This run uses the IHP SG13G2 PDK with a modified .lib file. The gates' delay, capacitance and power values were changed, so the results differ from those of the original IHP SG13G2. The other PDK files (.lef, .gds, wire RC) are unchanged.

==> config.mk <==
export PLATFORM = ihp-sg13g2
export DESIGN_NAME = neuron_mac_ctrl_flat
export DESIGN_NICKNAME = d
export VERILOG_FILES = /design/src/rtl/nn_pkg.sv /design/src/rtl/neuron_mac_ctrl_if.sv /design/src/rtl/nn_mac.sv /design/src/rtl/neuron_mac_ctrl.sv /design/src/flat_wrapper.sv
export SDC_FILE = /design/constraint.sdc
export NUM_CORES = 1
export LEC_CHECK = 0
export BUFFER_PORTS_ARGS = -buffer_cell sg13g2_buf_2
export CAP_MARGIN = 20
export CORE_ASPECT_RATIO = 1.5
export CORE_MARGIN = 20
export CORE_UTILIZATION = 50
export DETAILED_ROUTE_END_ITERATION = 8
export GPL_ROUTABILITY_DRIVEN = 0
export HOLD_SLACK_MARGIN = 0.05
export LIB_FILES = /design/modified/sg13g2_stdcell_typ_1p20V_25C.lib
export PLACE_DENSITY_LB_ADDON = 0.12
export SLEW_MARGIN = 10
export SYNTH_ARGS = -nofsm -noshare
export SYNTH_HDL_FRONTEND = slang
export SYNTH_SLANG_ARGS = --single-unit
==> constraint.sdc <==
create_clock -name clk -period 5.1 [get_ports clk]
set_input_delay 0.765 -clock clk [delete_from_list [all_inputs] [get_ports clk]]
set_output_delay 0.765 -clock clk [all_outputs]
set_load 0.05 [all_outputs]
==> src/rtl/nn_pkg.sv <==
// Shared types and helpers for the neuron MAC datapath and its controller.
package nn_pkg;

  // Controller phases: collecting products, or holding a finished result.
  typedef enum logic {
    ACCUM  = 1'b0,
    OUTPUT = 1'b1
  } nn_state_e;

  // Accumulator width that holds num_weight worst-case signed products
  // without overflow (one extra bit covers the -2^(2w-2) * 2 corner).
  function automatic int acc_width(input int num_weight, input int data_width);
    return 2 * data_width + $clog2(num_weight) + 1;
  endfunction

endpackage

==> src/rtl/neuron_mac_ctrl_if.sv <==
// Bundle of the input stream, weight-memory read port and result stream.
//
// Handshake rule for both streams: a transfer happens on a rising clk edge
// exactly when valid and ready are both high in the cycle before that edge.
// A source holds valid and its payload until the transfer; a sink may raise
// or drop ready at any time.
interface neuron_mac_ctrl_if
  import nn_pkg::*;
#(
  parameter int NUM_WEIGHT = 3,
  parameter int ADDR_WIDTH = 10,
  parameter int DATA_WIDTH = 16
);
  localparam int ACC_WIDTH = acc_width(NUM_WEIGHT, DATA_WIDTH);

  logic                  in_valid;
  logic                  in_ready;
  logic [DATA_WIDTH-1:0] in_data;
  logic [ADDR_WIDTH-1:0] w_addr;
  logic [DATA_WIDTH-1:0] w_data;
  logic                  out_valid;
  logic                  out_ready;
  logic [ACC_WIDTH-1:0]  out_data;
  logic [ADDR_WIDTH-1:0] out_last_idx;
  nn_state_e             state_dbg;

  // Upstream producer, weight memory and downstream consumer side.
  modport master (
    output in_valid, in_data, w_data, out_ready,
    input  in_ready, w_addr, out_valid, out_data, out_last_idx, state_dbg
  );

  // The controller side.
  modport slave (
    input  in_valid, in_data, w_data, out_ready,
    output in_ready, w_addr, out_valid, out_data, out_last_idx, state_dbg
  );

endinterface

==> src/rtl/nn_mac.sv <==
// Signed multiply-accumulate: full-precision product of two DATA_WIDTH
// operands, sign-extended and added into an ACC_WIDTH accumulator.
module nn_mac #(
  parameter int DATA_WIDTH = 16,
  parameter int ACC_WIDTH  = 35
) (
  input  logic                         clk,
  input  logic                         rst_n,
  input  logic                         clear,
  input  logic                         en,
  input  logic signed [DATA_WIDTH-1:0] a,
  input  logic signed [DATA_WIDTH-1:0] b,
  output logic        [ACC_WIDTH-1:0]  sum
);
  localparam int PROD_WIDTH = 2 * DATA_WIDTH;

  logic signed [PROD_WIDTH-1:0] prod;
  logic        [ACC_WIDTH-1:0]  acc;

  assign prod = a * b;
  // sum is the value acc would take if this cycle's product were accepted.
  assign sum  = acc + {{(ACC_WIDTH - PROD_WIDTH){prod[PROD_WIDTH-1]}}, prod};

  // Accumulator register: clear wins over accumulate.
  always_ff @(posedge clk or negedge rst_n) begin
    if (!rst_n) begin
      acc <= '0;
    end else if (clear) begin
      acc <= '0;
    end else if (en) begin
      acc <= sum;
    end
  end

endmodule

==> src/rtl/neuron_mac_ctrl.sv <==
// Sequencer for one neuron: walks the weight address in step with the input
// stream, accumulates input*weight, and offers the dot product downstream.
module neuron_mac_ctrl
  import nn_pkg::*;
#(
  parameter int NUM_WEIGHT = 3,
  parameter int ADDR_WIDTH = 10,
  parameter int DATA_WIDTH = 16
) (
  input  logic             clk,
  input  logic             rst_n,
  input  logic             clear,
  neuron_mac_ctrl_if.slave bus
);
  localparam int ACC_WIDTH = acc_width(NUM_WEIGHT, DATA_WIDTH);
  localparam logic [ADDR_WIDTH-1:0] LAST_IDX = ADDR_WIDTH'(NUM_WEIGHT - 1);

  nn_state_e             state;
  logic [ADDR_WIDTH-1:0] count;
  logic [ACC_WIDTH-1:0]  mac_sum;
  logic                  beat_ok;
  logic                  result_hs;

  // clear overrides both the input beat and the result handshake.
  assign beat_ok   = (state == ACCUM) && bus.in_valid && bus.in_ready && !clear;
  assign result_hs = (state == OUTPUT) && bus.out_ready && !clear;

  // The weight address is the registered beat counter itself.
  assign bus.w_addr    = count;
  assign bus.state_dbg = state;

  nn_mac #(
    .DATA_WIDTH (DATA_WIDTH),
    .ACC_WIDTH  (ACC_WIDTH)
  ) u_mac (
    .clk   (clk),
    .rst_n (rst_n),
    .clear (clear || result_hs),
    .en    (beat_ok),
    .a     (bus.in_data),
    .b     (bus.w_data),
    .sum   (mac_sum)
  );

  // Controller FSM with registered handshake outputs, counter and result.
  always_ff @(posedge clk or negedge rst_n) begin
    if (!rst_n) begin
      state            <= ACCUM;
      count            <= '0;
      bus.in_ready     <= 1'b1;
      bus.out_valid    <= 1'b0;
      bus.out_data     <= '0;
      bus.out_last_idx <= '0;
    end else if (clear) begin
      state         <= ACCUM;
      count         <= '0;
      bus.in_ready  <= 1'b1;
      bus.out_valid <= 1'b0;
    end else begin
      case (state)
        ACCUM: begin
          if (beat_ok) begin
            if (count == LAST_IDX) begin
              bus.out_data     <= mac_sum;
              bus.out_last_idx <= LAST_IDX;
              count            <= '0;
              bus.in_ready     <= 1'b0;
              bus.out_valid    <= 1'b1;
              state            <= OUTPUT;
            end else begin
              count <= count + 1'b1;
            end
          end
        end
        OUTPUT: begin
          if (result_hs) begin
            bus.in_ready  <= 1'b1;
            bus.out_valid <= 1'b0;
            state         <= ACCUM;
          end
        end
        default: begin
          state <= ACCUM;
        end
      endcase
    end
  end

  // The beat counter never runs past the last weight.
  a_count_range : assert property (@(posedge clk) disable iff (!rst_n)
    int'(count) < NUM_WEIGHT);

  // A result held under backpressure does not change.
  a_out_stable : assert property (@(posedge clk) disable iff (!rst_n)
    (bus.out_valid && !bus.out_ready) |=> $stable(bus.out_data));

endmodule

==> src/flat_wrapper.sv <==
// flat-port wrapper written by rule: the top's interface ports become plain ports
module neuron_mac_ctrl_flat import nn_pkg::*;
#(
  parameter int NUM_WEIGHT = 3,
  parameter int ADDR_WIDTH = 10,
  parameter int DATA_WIDTH = 16
)
  (clk, rst_n, clear, bus_in_valid, bus_in_data, bus_w_data, bus_out_ready, bus_in_ready, bus_w_addr, bus_out_valid, bus_out_data, bus_out_last_idx, bus_state_dbg);
  neuron_mac_ctrl_if #(.NUM_WEIGHT(NUM_WEIGHT), .ADDR_WIDTH(ADDR_WIDTH), .DATA_WIDTH(DATA_WIDTH)) bus_i ();
  input  logic clk;
  input  logic rst_n;
  input  logic clear;
  input wire logic [$bits(bus_i.in_valid)-1:0] bus_in_valid;
  input wire logic [$bits(bus_i.in_data)-1:0] bus_in_data;
  input wire logic [$bits(bus_i.w_data)-1:0] bus_w_data;
  input wire logic [$bits(bus_i.out_ready)-1:0] bus_out_ready;
  output wire logic [$bits(bus_i.in_ready)-1:0] bus_in_ready;
  output wire logic [$bits(bus_i.w_addr)-1:0] bus_w_addr;
  output wire logic [$bits(bus_i.out_valid)-1:0] bus_out_valid;
  output wire logic [$bits(bus_i.out_data)-1:0] bus_out_data;
  output wire logic [$bits(bus_i.out_last_idx)-1:0] bus_out_last_idx;
  output wire logic [$bits(bus_i.state_dbg)-1:0] bus_state_dbg;
  assign bus_i.in_valid = bus_in_valid;
  assign bus_i.in_data = bus_in_data;
  assign bus_i.w_data = bus_w_data;
  assign bus_i.out_ready = bus_out_ready;
  assign bus_in_ready = bus_i.in_ready;
  assign bus_w_addr = bus_i.w_addr;
  assign bus_out_valid = bus_i.out_valid;
  assign bus_out_data = bus_i.out_data;
  assign bus_out_last_idx = bus_i.out_last_idx;
  assign bus_state_dbg = bus_i.state_dbg;
  neuron_mac_ctrl #(.NUM_WEIGHT(NUM_WEIGHT), .ADDR_WIDTH(ADDR_WIDTH), .DATA_WIDTH(DATA_WIDTH)) u_core (.clk(clk), .rst_n(rst_n), .clear(clear), .bus(bus_i));
endmodule
==> ihp-sg13g2_excerpts/config.mk <==
# Some lines of ihp-sg13g2/config.mk
# The design's config.mk overrides what is set with ?=.
export DONT_USE_CELLS += \
sg13g2_lgcp_1 \
sg13g2_sighold \
sg13g2_slgcp_1 \
sg13g2_dfrbp_2
export IO_PLACER_V ?= Metal2
export IO_PLACER_H ?= Metal3
export CORE_MARGIN ?= 17.5
export PLACE_DENSITY ?= 0.65
export MIN_ROUTING_LAYER    ?= Metal2
export MAX_ROUTING_LAYER    ?= Metal5
==> ihp-sg13g2_excerpts/tech.lef <==
# Some lines of ihp-sg13g2/lef/sg13g2_tech.lef
LAYER Metal1
  TYPE ROUTING ;
  DIRECTION HORIZONTAL ;
  PITCH 0.42 ;
  WIDTH 0.16 ;
END Metal1
LAYER Metal2
  TYPE ROUTING ;
  DIRECTION VERTICAL ;
  PITCH 0.48 ;
  WIDTH 0.20 ;
END Metal2
LAYER Metal3
  TYPE ROUTING ;
  DIRECTION HORIZONTAL ;
  PITCH 0.42 ;
  WIDTH 0.20 ;
END Metal3
LAYER Metal4
  TYPE ROUTING ;
  DIRECTION VERTICAL ;
  PITCH 0.48 ;
  WIDTH 0.20 ;
END Metal4
LAYER Metal5
  TYPE ROUTING ;
  DIRECTION HORIZONTAL ;
  PITCH 0.42 ;
  WIDTH 0.20 ;
END Metal5
# Some lines of ihp-sg13g2/lef/sg13g2_stdcell.lef
SITE CoreSite
  CLASS CORE ;
  SIZE 0.48 BY 3.78 ;
END CoreSite
==> ihp-sg13g2_excerpts/setRC.tcl <==
# Some lines of ihp-sg13g2/setRC.tcl
# Resistance in kohm and capacitance in pF, per um of wire. Final timing uses extracted values instead.
set_layer_rc -layer Metal2 -resistance 2.53519E-03 -capacitance 1.69121E-04
set_layer_rc -layer Metal3 -resistance 1.54329E-03 -capacitance 1.82832E-04
set_layer_rc -layer Metal4 -resistance 6.31424E-04 -capacitance 1.66454E-04
set_layer_rc -layer Metal5 -resistance 6.84051E-04 -capacitance 8.57431E-05
set_wire_rc -signal -resistance 2.07259E-03 -capacitance 1.73072E-04
set_wire_rc -clock -resistance 2.48603E-03 -capacitance 1.44812E-04
==> ihp-sg13g2_excerpts/modified/cells.lib <==
/* Modified .lib (not the original IHP SG13G2 values) */
/* An excerpt, not the whole library; the values are the modified ones that the flow read. Cells:
   for some kinds of gate, the type with the most total area after synthesis of run 1. Some cells of
   the worst setup path after synthesis of run 1 are included. Some of that path's arcs have their
   delay table, with only the index points near the path's slews and loads. Where several tables fit
   an arc's edges, the slowest sets its delay; tables that set no delay on this path are left out.
   The other tables are samples, cut to their first index points. Everything else is left out. */
/* /design/modified/sg13g2_stdcell_typ_1p20V_25C.lib (modified) */
library (sg13g2_stdcell_typ_1p20V_25C) {
  delay_model : table_lookup;
  capacitive_load_unit (1,pf);
  leakage_power_unit : "1pW";
  time_unit : "1ns";
  voltage_unit : "1V";
  nom_voltage : 1.2;
  power_lut_template (POWER_7x7ds1) {
    variable_1 : input_transition_time;
    variable_2 : total_output_net_capacitance;
  }
  lu_table_template (TIMING_DELAY_7x7ds1) {
    variable_1 : input_net_transition;
    variable_2 : total_output_net_capacitance;
  }
  power_lut_template (passive_POWER_7x1ds1) {
    variable_1 : input_transition_time;
  }
  cell (sg13g2_a21oi_1) {
    area : 9.072;
    cell_leakage_power : 69.831;
    pin (Y) {
      direction : "output";
      function : "!((A1*A2)+B1)";
    }
    pin (A1) {
      direction : "input";
      capacitance : 0.00319476;
    }
    pin (A2) {
      direction : "input";
      capacitance : 0.00323246;
    }
    pin (B1) {
      direction : "input";
      capacitance : 0.00305099;
    }
  }
  cell (sg13g2_a221oi_1) {
    area : 14.5152;
    pin (Y) {
      direction : "output";
      function : "!((A1*A2)+(B1*B2)+C1)";
      timing () {
        related_pin : "A2";
        timing_sense : negative_unate;
        timing_type : combinational;
        when : "(A1 * !B1 * !B2 * !C1)";
        cell_fall (TIMING_DELAY_7x7ds1) {
          index_1 ("0.0186, 0.0966, 0.174");
          index_2 ("0.001, 0.0234");
          values ( \
            "0.0309135, 0.0869764", \
            "0.0495003, 0.10789", \
            "0.0627614, 0.126602" \
          );
        }
      }
    }
    pin (A1) {
      direction : "input";
      capacitance : 0.00314454;
    }
    pin (A2) {
      direction : "input";
      capacitance : 0.00318262;
    }
    pin (B1) {
      direction : "input";
      capacitance : 0.0031;
    }
    pin (B2) {
      direction : "input";
      capacitance : 0.00320183;
    }
    pin (C1) {
      direction : "input";
      capacitance : 0.00302725;
    }
  }
  cell (sg13g2_and2_1) {
    area : 9.072;
    cell_leakage_power : 133.482;
    pin (X) {
      direction : "output";
      function : "(A*B)";
    }
    pin (A) {
      direction : "input";
      capacitance : 0.00200862;
    }
    pin (B) {
      direction : "input";
      capacitance : 0.00200353;
    }
  }
  cell (sg13g2_and4_1) {
    area : 14.5152;
    pin (X) {
      direction : "output";
      function : "(A*B*C*D)";
      timing () {
        related_pin : "B";
        timing_sense : positive_unate;
        timing_type : combinational;
        cell_fall (TIMING_DELAY_7x7ds1) {
          index_1 ("0.0186, 0.0966");
          index_2 ("0.001, 0.0234");
          values ( \
            "0.0469384, 0.0861587", \
            "0.0724411, 0.112356" \
          );
        }
      }
    }
    pin (A) {
      direction : "input";
      capacitance : 0.00187212;
    }
    pin (B) {
      direction : "input";
      capacitance : 0.00197167;
    }
    pin (C) {
      direction : "input";
      capacitance : 0.00196804;
    }
    pin (D) {
      direction : "input";
      capacitance : 0.00197433;
    }
  }
  cell (sg13g2_buf_1) {
    area : 7.2576;
    cell_leakage_power : 130.174;
    pin (X) {
      direction : "output";
      function : "A";
      timing () {
        related_pin : "A";
        timing_sense : positive_unate;
        timing_type : combinational;
        cell_fall (TIMING_DELAY_7x7ds1) {
          index_1 ("0.0186, 0.0966");
          index_2 ("0.001, 0.0234, 0.039");
          values ( \
            "0.0342539, 0.0701292, 0.0928031", \
            "0.0555628, 0.0923884, 0.115105" \
          );
        }
      }
    }
    pin (A) {
      direction : "input";
      capacitance : 0.00208232;
    }
  }
  cell (sg13g2_dfrbpq_1) {
    area : 48.9888;
    cell_leakage_power : 342.046;
    pin (Q) {
      direction : "output";
      function : "IQ";
      timing () {
        related_pin : "CLK";
        timing_sense : non_unate;
        timing_type : rising_edge;
        cell_rise (TIMING_DELAY_7x7ds1) {
          index_1 ("0.0186, 0.0966");
          index_2 ("0.001, 0.0234");
          values ( \
            "0.157875, 0.223772", \
            "0.195822, 0.262299" \
          );
        }
      }
    }
    pin (CLK) {
      direction : "input";
      capacitance : 0.00268659;
      internal_power () {
        rise_power (passive_POWER_7x1ds1) {
          index_1 ("0.0186, 0.0966");
          values ( \
            "0.0182272, 0.0175898" \
          );
        }
      }
    }
    pin (D) {
      direction : "input";
      capacitance : 0.00137703;
    }
    pin (RESET_B) {
      direction : "input";
      capacitance : 0.00493406;
    }
    ff (IQ,IQN) {
      clear : "RESET_B'";
      clocked_on : "CLK";
      next_state : "D";
    }
  }
  cell (sg13g2_inv_1) {
    area : 5.4432;
    cell_leakage_power : 62.3732;
    pin (Y) {
      direction : "output";
      function : "!(A)";
      timing () {
        related_pin : "A";
        timing_sense : negative_unate;
        timing_type : combinational;
        cell_rise (TIMING_DELAY_7x7ds1) {
          index_1 ("0.0186, 0.0966");
          index_2 ("0.001, 0.0234, 0.039");
          values ( \
            "0.0125445, 0.0517871, 0.0781636", \
            "0.0242984, 0.0777012, 0.105129" \
          );
        }
      }
    }
    pin (A) {
      direction : "input";
      capacitance : 0.00237998;
    }
  }
  cell (sg13g2_mux2_1) {
    area : 18.144;
    cell_leakage_power : 160.12;
    pin (X) {
      direction : "output";
      function : "(!S*A0)+(S*A1)";
      timing () {
        related_pin : "A1";
        timing_sense : positive_unate;
        timing_type : combinational;
        cell_fall (TIMING_DELAY_7x7ds1) {
          index_1 ("0.0186, 0.0966");
          index_2 ("0.001, 0.0234");
          values ( \
            "0.0572262, 0.101343", \
            "0.0759183, 0.120618" \
          );
        }
      }
    }
    pin (A0) {
      direction : "input";
      capacitance : 0.00280836;
    }
    pin (A1) {
      direction : "input";
      capacitance : 0.00291346;
    }
    pin (S) {
      direction : "input";
      capacitance : 0.00510081;
    }
  }
  cell (sg13g2_nand2_1) {
    area : 7.2576;
    cell_leakage_power : 46.31;
    pin (Y) {
      direction : "output";
      function : "!(A*B)";
      timing () {
        related_pin : "A";
        timing_sense : negative_unate;
        timing_type : combinational;
        cell_fall (TIMING_DELAY_7x7ds1) {
          index_1 ("0.0186, 0.0966");
          index_2 ("0.001, 0.0234");
          values ( \
            "0.0238179, 0.0980722", \
            "0.0418156, 0.130823" \
          );
        }
      }
      internal_power () {
        related_pin : "B";
        rise_power (POWER_7x7ds1) {
          index_1 ("0.0186, 0.0966, 0.174");
          index_2 ("0.001, 0.0234, 0.039");
          values ( \
            "0.00232096, 0.00249651, 0.00246714", \
            "0.00213945, 0.00233454, 0.00234072", \
            "0.00227787, 0.00226116, 0.00230532" \
          );
        }
      }
    }
    pin (A) {
      direction : "input";
      capacitance : 0.00204901;
    }
    pin (B) {
      direction : "input";
      capacitance : 0.00211447;
    }
  }
  cell (sg13g2_nor2_1) {
    area : 7.2576;
    cell_leakage_power : 49.7541;
    pin (Y) {
      direction : "output";
      function : "!(A+B)";
    }
    pin (A) {
      direction : "input";
      capacitance : 0.00282783;
    }
    pin (B) {
      direction : "input";
      capacitance : 0.00271473;
    }
  }
  cell (sg13g2_nor3_1) {
    area : 9.072;
    pin (Y) {
      direction : "output";
      function : "!(A+B+C)";
      timing () {
        related_pin : "B";
        timing_sense : negative_unate;
        timing_type : combinational;
        cell_fall (TIMING_DELAY_7x7ds1) {
          index_1 ("0.0186, 0.0966, 0.174");
          index_2 ("0.001, 0.0234");
          values ( \
            "0.0238034, 0.0668253", \
            "0.0483114, 0.107371", \
            "0.0621058, 0.138073" \
          );
        }
      }
    }
    pin (A) {
      direction : "input";
      capacitance : 0.00280021;
    }
    pin (B) {
      direction : "input";
      capacitance : 0.0028107;
    }
    pin (C) {
      direction : "input";
      capacitance : 0.00269585;
    }
  }
  cell (sg13g2_o21ai_1) {
    area : 9.072;
    cell_leakage_power : 75.984;
    pin (Y) {
      direction : "output";
      function : "!((A1+A2)*B1)";
      timing () {
        related_pin : "A2";
        timing_sense : negative_unate;
        timing_type : combinational;
        cell_rise (TIMING_DELAY_7x7ds1) {
          index_1 ("0.0186, 0.0966");
          index_2 ("0.001, 0.0234");
          values ( \
            "0.057899, 0.2142", \
            "0.0870184, 0.249472" \
          );
        }
      }
    }
    pin (A1) {
      direction : "input";
      capacitance : 0.00310183;
    }
    pin (A2) {
      direction : "input";
      capacitance : 0.00307335;
    }
    pin (B1) {
      direction : "input";
      capacitance : 0.00295286;
    }
  }
  cell (sg13g2_or2_1) {
    area : 9.072;
    cell_leakage_power : 113.746;
    pin (X) {
      direction : "output";
      function : "(A+B)";
    }
    pin (A) {
      direction : "input";
      capacitance : 0.00199969;
    }
    pin (B) {
      direction : "input";
      capacitance : 0.00186067;
    }
  }
  cell (sg13g2_or4_1) {
    area : 14.5152;
    pin (X) {
      direction : "output";
      function : "(A+B+C+D)";
      timing () {
        related_pin : "D";
        timing_sense : positive_unate;
        timing_type : combinational;
        cell_fall (TIMING_DELAY_7x7ds1) {
          index_1 ("0.0186, 0.0966, 0.174");
          index_2 ("0.001, 0.0234");
          values ( \
            "0.128052, 0.206969", \
            "0.151584, 0.230823", \
            "0.173399, 0.253001" \
          );
        }
      }
    }
    pin (A) {
      direction : "input";
      capacitance : 0.00209616;
    }
    pin (B) {
      direction : "input";
      capacitance : 0.00202269;
    }
    pin (C) {
      direction : "input";
      capacitance : 0.00199616;
    }
    pin (D) {
      direction : "input";
      capacitance : 0.00192965;
    }
  }
  cell (sg13g2_tielo) {
    area : 7.2576;
    cell_leakage_power : 52.6417;
    pin (L_LO) {
      direction : "output";
      function : "0";
    }
  }
  cell (sg13g2_xnor2_1) {
    area : 14.5152;
    cell_leakage_power : 192.819;
    pin (Y) {
      direction : "output";
      function : "!(A^B)";
      timing () {
        related_pin : "A";
        timing_sense : positive_unate;
        timing_type : combinational;
        when : "B";
        cell_fall (TIMING_DELAY_7x7ds1) {
          index_1 ("0.0186, 0.0966, 0.174");
          index_2 ("0.001, 0.0234, 0.039");
          values ( \
            "0.0569544, 0.13436, 0.185782", \
            "0.0853872, 0.162955, 0.214496", \
            "0.104139, 0.18209, 0.233574" \
          );
        }
      }
      timing () {
        related_pin : "A";
        timing_sense : non_unate;
        timing_type : combinational;
        cell_fall (TIMING_DELAY_7x7ds1) {
          index_1 ("0.0186, 0.0966, 0.174, 0.3294");
          index_2 ("0.001, 0.0234");
          values ( \
            "0.0387557, 0.114964", \
            "0.0617252, 0.144426", \
            "0.0767534, 0.169926", \
            "0.0975064, 0.212138" \
          );
        }
      }
      internal_power () {
        related_pin : "B";
        rise_power (POWER_7x7ds1) {
          index_1 ("0.0186, 0.0966");
          index_2 ("0.001, 0.0234, 0.039");
          values ( \
            "0.0139207, 0.0138628, 0.013547", \
            "0.0133306, 0.0136065, 0.0135394" \
          );
        }
      }
    }
    pin (A) {
      direction : "input";
      capacitance : 0.00584666;
    }
    pin (B) {
      direction : "input";
      capacitance : 0.00529184;
    }
  }
}
Results with the modified .lib:
* Use of the excerpt's cells after synthesis of run 1 *
instances and area
  library cell                   number  area (um^2)
  xnor2_1                        425     6,169.0
  dfrbpq_1                       84      4,115.1
  nand2_1                        501     3,636.1
  o21ai_1                        377     3,420.1
  buf_1                          261     1,894.2
  a21oi_1                        190     1,723.7
  nor2_1                         201     1,458.8
  and2_1                         85      771.1
  inv_1                          115     626.0
  a221oi_1                       43      624.2
  nor3_1                         66      598.8
  or2_1                          60      544.3
  mux2_1                         23      417.3
  and4_1                         12      174.2
  or4_1                          5       72.6
  tielo                          1       7.3
  types not in the excerpt (19)  825     10,055.4
  total                          3,274   36,308.0

* Slew, load and delay along the worst setup path after synthesis of run 1 *
OpenSTA, ideal clock, no wires.

launch
  path kind = input to register
  input arrival = 0.7650 ns

arcs
  library cell    arc      transitions   input slew (ns)  fanout  load (pF)  arc delay (ns)  output arrival (ns)
  buf_4           A to X   rise to rise  0.0000           8       0.0212     0.0503          0.8153
  nand2_1         A to Y   rise to fall  0.0245           2       0.0088     0.0515          0.8668
  o21ai_1         A1 to Y  fall to rise  0.0491           3       0.0108     0.1455          1.0123
  xnor2_1         A to Y   rise to fall  0.1409           1       0.0053     0.0872          1.0996
  xnor2_1         B to Y   fall to fall  0.0497           2       0.0071     0.0878          1.1874
  or2_1           B to X   fall to fall  0.0531           1       0.0021     0.0939          1.2813
  buf_1           A to X   fall to fall  0.0236           6       0.0214     0.0684          1.3497
  xnor2_1         A to Y   fall to fall  0.0482           2       0.0047     0.0807          1.4304
  or3_1           C to X   fall to fall  0.0415           1       0.0024     0.1143          1.5447
  buf_2           A to X   fall to fall  0.0296           3       0.0071     0.0484          1.5931
  and4_1          B to X   fall to fall  0.0162           2       0.0048     0.0528          1.6459
  o21ai_1         A2 to Y  fall to rise  0.0201           2       0.0075     0.1039          1.7498
  (+13 left out)  --       --            --               --      --         --              --
  buf_2           A to X   rise to rise  0.0251           3       0.0095     0.0469          2.9753
  a221oi_1        A2 to Y  rise to fall  0.0206           1       0.0018     0.0335          3.0088
  or4_1           D to X   fall to fall  0.0344           1       0.0030     0.1399          3.1487
  o21ai_1         A1 to Y  fall to rise  0.0384           3       0.0081     0.1230          3.2717
  nor3_1          B to Y   rise to fall  0.1157           2       0.0059     0.0655          3.3372
  o21ai_1         A2 to Y  fall to rise  0.0423           1       0.0065     0.1059          3.4431
  a21oi_2         A2 to Y  rise to fall  0.1021           2       0.0070     0.0471          3.4902
  and2_1          B to X   fall to fall  0.0273           1       0.0024     0.0468          3.5371
  buf_2           A to X   fall to fall  0.0135           4       0.0148     0.0502          3.5873
  mux2_1          A1 to X  fall to fall  0.0232           3       0.0093     0.0747          3.6620
  xnor2_1         B to Y   fall to fall  0.0313           1       0.0029     0.0680          3.7300
  o21ai_1         A2 to Y  fall to rise  0.0334           1       0.0014     0.0660          3.7959

at the end point
  arrival = 3.7959 ns
  required time = 4.9720 ns
  setup slack = 1.1760 ns

Results with the modified .lib:
==> results of run 1 <==
-- final cells by class --
cell class	instances	area, um^2
tie cells	9	65.32
inverters	115	626.0
fillers	4468	35390
clock buffers	29	1170
multi-input cells	2692	27850
flip-flops and latches	84	4115
repair buffers	288	2248
-- through the flow --
stage          utilization  hold slack [ns]  std cells  area (um^2)
2_1_floorplan            -           0.2441       3282        36370
3_3_place_gp        0.4884           0.2529       3188        34900
3_5_place_dp        0.4884           0.2501       3188        34900
4_1_cts             0.5048           0.2548       3217        36070
5_1_grt             0.5048           0.2695       3217        36070
6_report            0.5048           0.2542       3217        36070
-- worst reg2reg max path, delay by kind of cell, from the launching register on --
family | cells | stage delay (ns)
AND/OR/NAND/NOR | 11 | 0.92
buffers and inverters | 1 | 0.05
flip-flops | 1 | 0.22
AO/OA/AOI/OAI | 19 | 2.07
-- cell usage in the layout (no fill, tap or decap), types with 43 or more instances in the layout --
cell	instances
a21o_1	87
dfrbpq_1	84
xnor2_1	425
and2_1	85
nand3_1	98
nor2_1	201
a221oi_1	43
a22oi_1	95
a21oi_1	190
o21ai_1	377
nand4_1	68
nand2_1	501
buf_2	91
nor3_1	66
inv_1	115
xor2_1	154
nand2b_1	61
or2_1	60
buf_1	201
-- cells by family (layout without fill, tap and decap cells) --
group,Yosys count,count (layout),synth area share
simple gates,1296,1296,0.3055
compound gates,794,794,0.2185
xor+xnor,579,579,0.2315
buf+inv,497,432,0.1195
flops,84,84,0.1133
mux,23,23,0.01149
other cells,1,9,0.0001999
-- registers in the layout (all words and copies together) (netlist names) --
signal and cells:
u_core.bus.state_dbg 1, u_core.bus.out_data 35, u_core.bus.w_addr 10, u_core.bus.out_last_idx 1
u_core.u_mac.acc 35, u_core.bus.in_ready 1, u_core.bus.out_valid 1
-- final timing paths --
kind / slack [ns] / to / startpoint / depth (start not counted)
max: 0.50 / u_core.u_mac.acc[34] / bus_w_data[3] / 34
min: 0.25 / u_core.bus.out_valid / u_core.bus.out_valid / 2
max reg2reg: 1.69 / u_core.u_mac.acc[34] / u_core.u_mac.acc[0] / 31
min reg2reg: 0.25 / u_core.bus.out_valid / u_core.bus.out_valid / 2
max in group asynchronous: 3.79 / u_core.bus.out_data[28] / rst_n / 4
min in group asynchronous: 0.82 / u_core.bus.out_data[15] / rst_n / 1
-- layer usage --
metal	GRT usage	vias to the layer above	wire length, um
Metal5	0	-	10
Metal4	0.001077	6	3818
Metal3	0.1530	620	32390
Metal2	0.2609	9509	39620
Metal1	-	10800	-
==> impl_metrics.tcl, run 1 <==
set metrics [dict create \
    cts_resized 0 \
    clk_latency_ns 0.14 \
    drtIter0Drc 1263 \
    synth_most_common_cell "nand2_1" \
    grt_overflow 0 \
    status "finished, final reports clean" \
    synth.cell_area_mm2 0.03631 \
    grt_pass1_wl_um 121300 \
    synth_flop_cell "dfrbpq_1" \
    antenna_found_initial 0 \
    antenna_left 0 \
    cap_violations 0 \
    num-nets-final 3252 \
    core_mm2 0.07147 \
    grt_max_degree 9 \
    numCtsBuffers 25 \
    grt_pass1_vias 19600 \
    cts_tree "done" \
    drc 0 \
    crit_fanout 8 \
    cts_buffer_depth 3 \
    viasPerCell 6.508 \
    firstDrtPassIters 5 \
    cp_slowest_cell "o21ai_1" \
    wirelength_um 75840 \
    tightest_slew_ns 0.3524 \
    initial_core_util 0.5081 \
    drive_gt1_frac 0.04041 \
    period_share 0.9017 \
    yosysTopAreaCell "xnor2_1" \
    tns_ns 0 \
    synthTopCellsByCount "nand2_1, xnor2_1, o21ai_1" \
    netlist_instances 3274 \
    rows 86 \
    crit_family "XOR/XNOR gates" \
    final.setup_skew_ns 0.003443 \
    io_pins 95 \
    synth.yosys.seq_area_share 0.1133 \
    area_growth_pct -0.6546 \
    worst_ep_required_time_ns 5.11 \
    final-hold-violation-count 0 \
    period_needed_ns 4.599 \
    clock_sinks 84 \
    synth_area_per_cell_um2 11.09 \
    die_w_um 260.0 \
    htree_levels 4 \
    max-slew-margin-rel 0.8594 \
    vias 20940 \
    ctsHoldBuffers 0 \
    rsz0062_at_grt "false" \
    wl_per_cell_um 23.57 \
    grtUsageTotal 0.1009 \
    yosys_warnings 1 \
    cpPeakStageDelay_ns 0.30 \
    drv_fanout 0 \
    timing.fmax_mhz 217.4 \
    setup_viol 0 \
    maxSlewViolCount 0 \
    crit_top_cell "xnor2_1" \
    hold_path.class "reg -> reg" \
    worst_setup_path_end_kind "register" \
    start_kind "input port" \
    synthDistinctLibCells 35 \
    synth_top_area_frac 0.1699 \
    crit_type "in -> reg" \
    die_h_um 370.1 \
    place_ws_ns 0.3240 \
    cts.clk_slew.worst_paths_ns 0.01 \
    critPathBufInv 5 \
    hpwl_um 64400 \
    clockRootBuffer "buf_16" \
    dieArea_mm2 0.09623 \
    num_antenna_cells 0 \
    synth-seq-cells 84 \
    finalWorstSetupSlack_ns 0.5012 \
    synth_area_leaders "xnor2_1, dfrbpq_1, nand2_1" \
    cp_data_arrival_time_ns 4.61 \
    cts_setup_buffers 0 \
    taps 0 \
    io_buffers 85 \
]
Power of run 1 is not shown: default switching activity piles up to over one toggle a cycle in this logic, so the estimate is an artifact.
==> run 2, diff against run 1 <==
--- a/config.mk
+++ b/config.mk
@@ -14,6 +14,7 @@
 export GPL_ROUTABILITY_DRIVEN = 0
 export HOLD_SLACK_MARGIN = 0.05
 export LIB_FILES = /design/modified/sg13g2_stdcell_typ_1p20V_25C.lib
+export MAX_ROUTING_LAYER = Metal4
 export PLACE_DENSITY_LB_ADDON = 0.12
 export SLEW_MARGIN = 10
 export SYNTH_ARGS = -nofsm -noshare
==> constraint.sdc (replaced) <==
create_clock -name clk -period 5.1 [get_ports clk]
set_input_delay 0.765 -clock clk [delete_from_list [all_inputs] [get_ports clk]]
set_output_delay 0.765 -clock clk [all_outputs]
set_load 0.01 [all_outputs]
Results with the modified .lib:
==> run 2 against run 1 <==
Effect of this change:
- cell count stayed put
- worst setup slack got worse by 0.027 ns
- sequential share of layout area did not move
==> impl_metrics.tcl, run 2 (synthesis gave the netlist of run 1 again) <==
set metrics [dict create \
    rsz0062_at_grt "false" \
    antenna_found_initial 0 \
    timing.fmax_mhz 216.2 \
    worst_setup_path_end_kind "register" \
    startpoint "bus_in_data[0]" \
    clock_sinks 84 \
    die_w_um 260.0 \
    maxSlewViolCount 0 \
    cap_violations 0 \
    period_share 0.9069 \
    io_buffers 85 \
    r2r_start "u_core.u_mac.acc[0]" \
    mostFrequentLayoutCell "nand2_1" \
    wirelength_um 75840 \
    crit_fanout 8 \
    vias 20900 \
    rows 86 \
    numCtsBuffers 25 \
    clockRootBuffer "buf_16" \
    initial_core_util 0.5081 \
    cts_setup_buffers 0 \
    period_needed_ns 4.625 \
    ctsHoldBuffers 0 \
    crit_top_cell "o21ai_1" \
    core_mm2 0.07147 \
    final-hold-violation-count 0 \
    num-nets-final 3252 \
    area_growth_pct -0.6546 \
    hold_path.class "reg -> reg" \
    final.setup_skew_ns 0.003456 \
    cts_tree "done" \
    start_kind "input port" \
    drc 0 \
    grtUsageTotal 0.1395 \
    crit_end "u_core.u_mac.acc[34]" \
    grt_max_degree 9 \
    reg2reg_setup_slack_ns 1.68 \
    grt_pass1_wl_um 121400 \
    drive_gt1_frac 0.04041 \
    wl_per_cell_um 23.58 \
    tns_ns 0 \
    wl_metal3_um 32440 \
    dieArea_mm2 0.09623 \
    cp_slowest_cell "nor3_1" \
    tightest_slew_ns 0.3561 \
    place_ws_ns 0.3240 \
    cts.clk_slew.worst_paths_ns 0.01 \
    status "finished, final reports clean" \
    cts_buffer_depth 3 \
    max-slew-margin-rel 0.8580 \
    mostFrequentLayoutCells "nand2_1, xnor2_1, o21ai_1" \
    crit_type "in -> reg" \
    num_antenna_cells 0 \
    r2r-end "u_core.u_mac.acc[34]" \
    grt_pass1_vias 19700 \
    drtIter0Drc 1266 \
    cpPeakStageDelay_ns 0.27 \
    timing.hold.ws_ns 0.2524 \
    hpwl_um 64400 \
    finalWorstSetupSlack_ns 0.4747 \
    io_pins 95 \
    worst_ep_required_time_ns 5.11 \
    wl_metal2_um 39950 \
    drv_fanout 0 \
    taps 0 \
    cp_data_arrival_time_ns 4.64 \
    viasPerCell 6.498 \
    wl_metal4_um 3460 \
    cts_resized 0 \
    firstDrtPassIters 5 \
    clk_latency_ns 0.14 \
    htree_levels 4 \
    setup_viol 0 \
    die_h_um 370.1 \
    grt_overflow 0 \
    ff2ff_path_depth 31 \
    antenna_left 0 \
]
-- run 2: final cells by class --
class / instances / area [um^2]
multi-input cells: 2692 / 27850
fillers: 4468 / 35390
clock buffers: 29 / 1170
inverters: 115 / 626.0
repair buffers: 288 / 2248
flip-flops and latches: 84 / 4115
tie cells: 9 / 65.32
-- run 2: how the worst min path moves through the flow --
stage          depth (start not counted)                   end  slack, ns                  from
2_1_floorplan                          2  u_core.u_mac.acc[14]       0.24  u_core.u_mac.acc[14]
4_1_cts                                2  u_core.bus.out_valid       0.25  u_core.bus.out_valid
6_report                               2  u_core.bus.out_valid       0.25  u_core.bus.out_valid
3_5_place_dp                           2  u_core.bus.out_valid       0.25  u_core.bus.out_valid
5_1_grt                                2  u_core.bus.out_valid       0.27  u_core.bus.out_valid
3_3_place_gp                           2  u_core.bus.out_valid       0.25  u_core.bus.out_valid
-- run 2: metal layers --
metal	global-route usage	vias up	share of wire
Metal1	-	10800	-
Metal2	0.2607	9558	0.53
Metal3	0.1531	543	0.43
Metal4	0.0008972	0	0.046
Metal5	-	-	0
-- run 2: per-stage QoR --
| step | instances | area [um^2] | util |
|---|---|---|---|
| after floorplan | 3282 | 36370 | - |
| after global placement | 3188 | 34900 | 0.4884 |
| after global routing | 3217 | 36070 | 0.5048 |
| final | 3217 | 36070 | 0.5048 |
| after detailed placement | 3188 | 34900 | 0.4884 |
| after CTS | 3217 | 36070 | 0.5048 |
-- run 2: worst max-delay path: cells and delay by family --
| family | cells | cell delay [ns] |
|---|---|---|
| xor gates and xnor gates | 2 | 0.27 |
| buffers and inverters | 4 | 0.39 |
| and+or+nand+nor | 12 | 1.51 |
| AOI/OAI and AO/OA | 16 | 1.71 |
Power of run 2 is left out for the same reason.
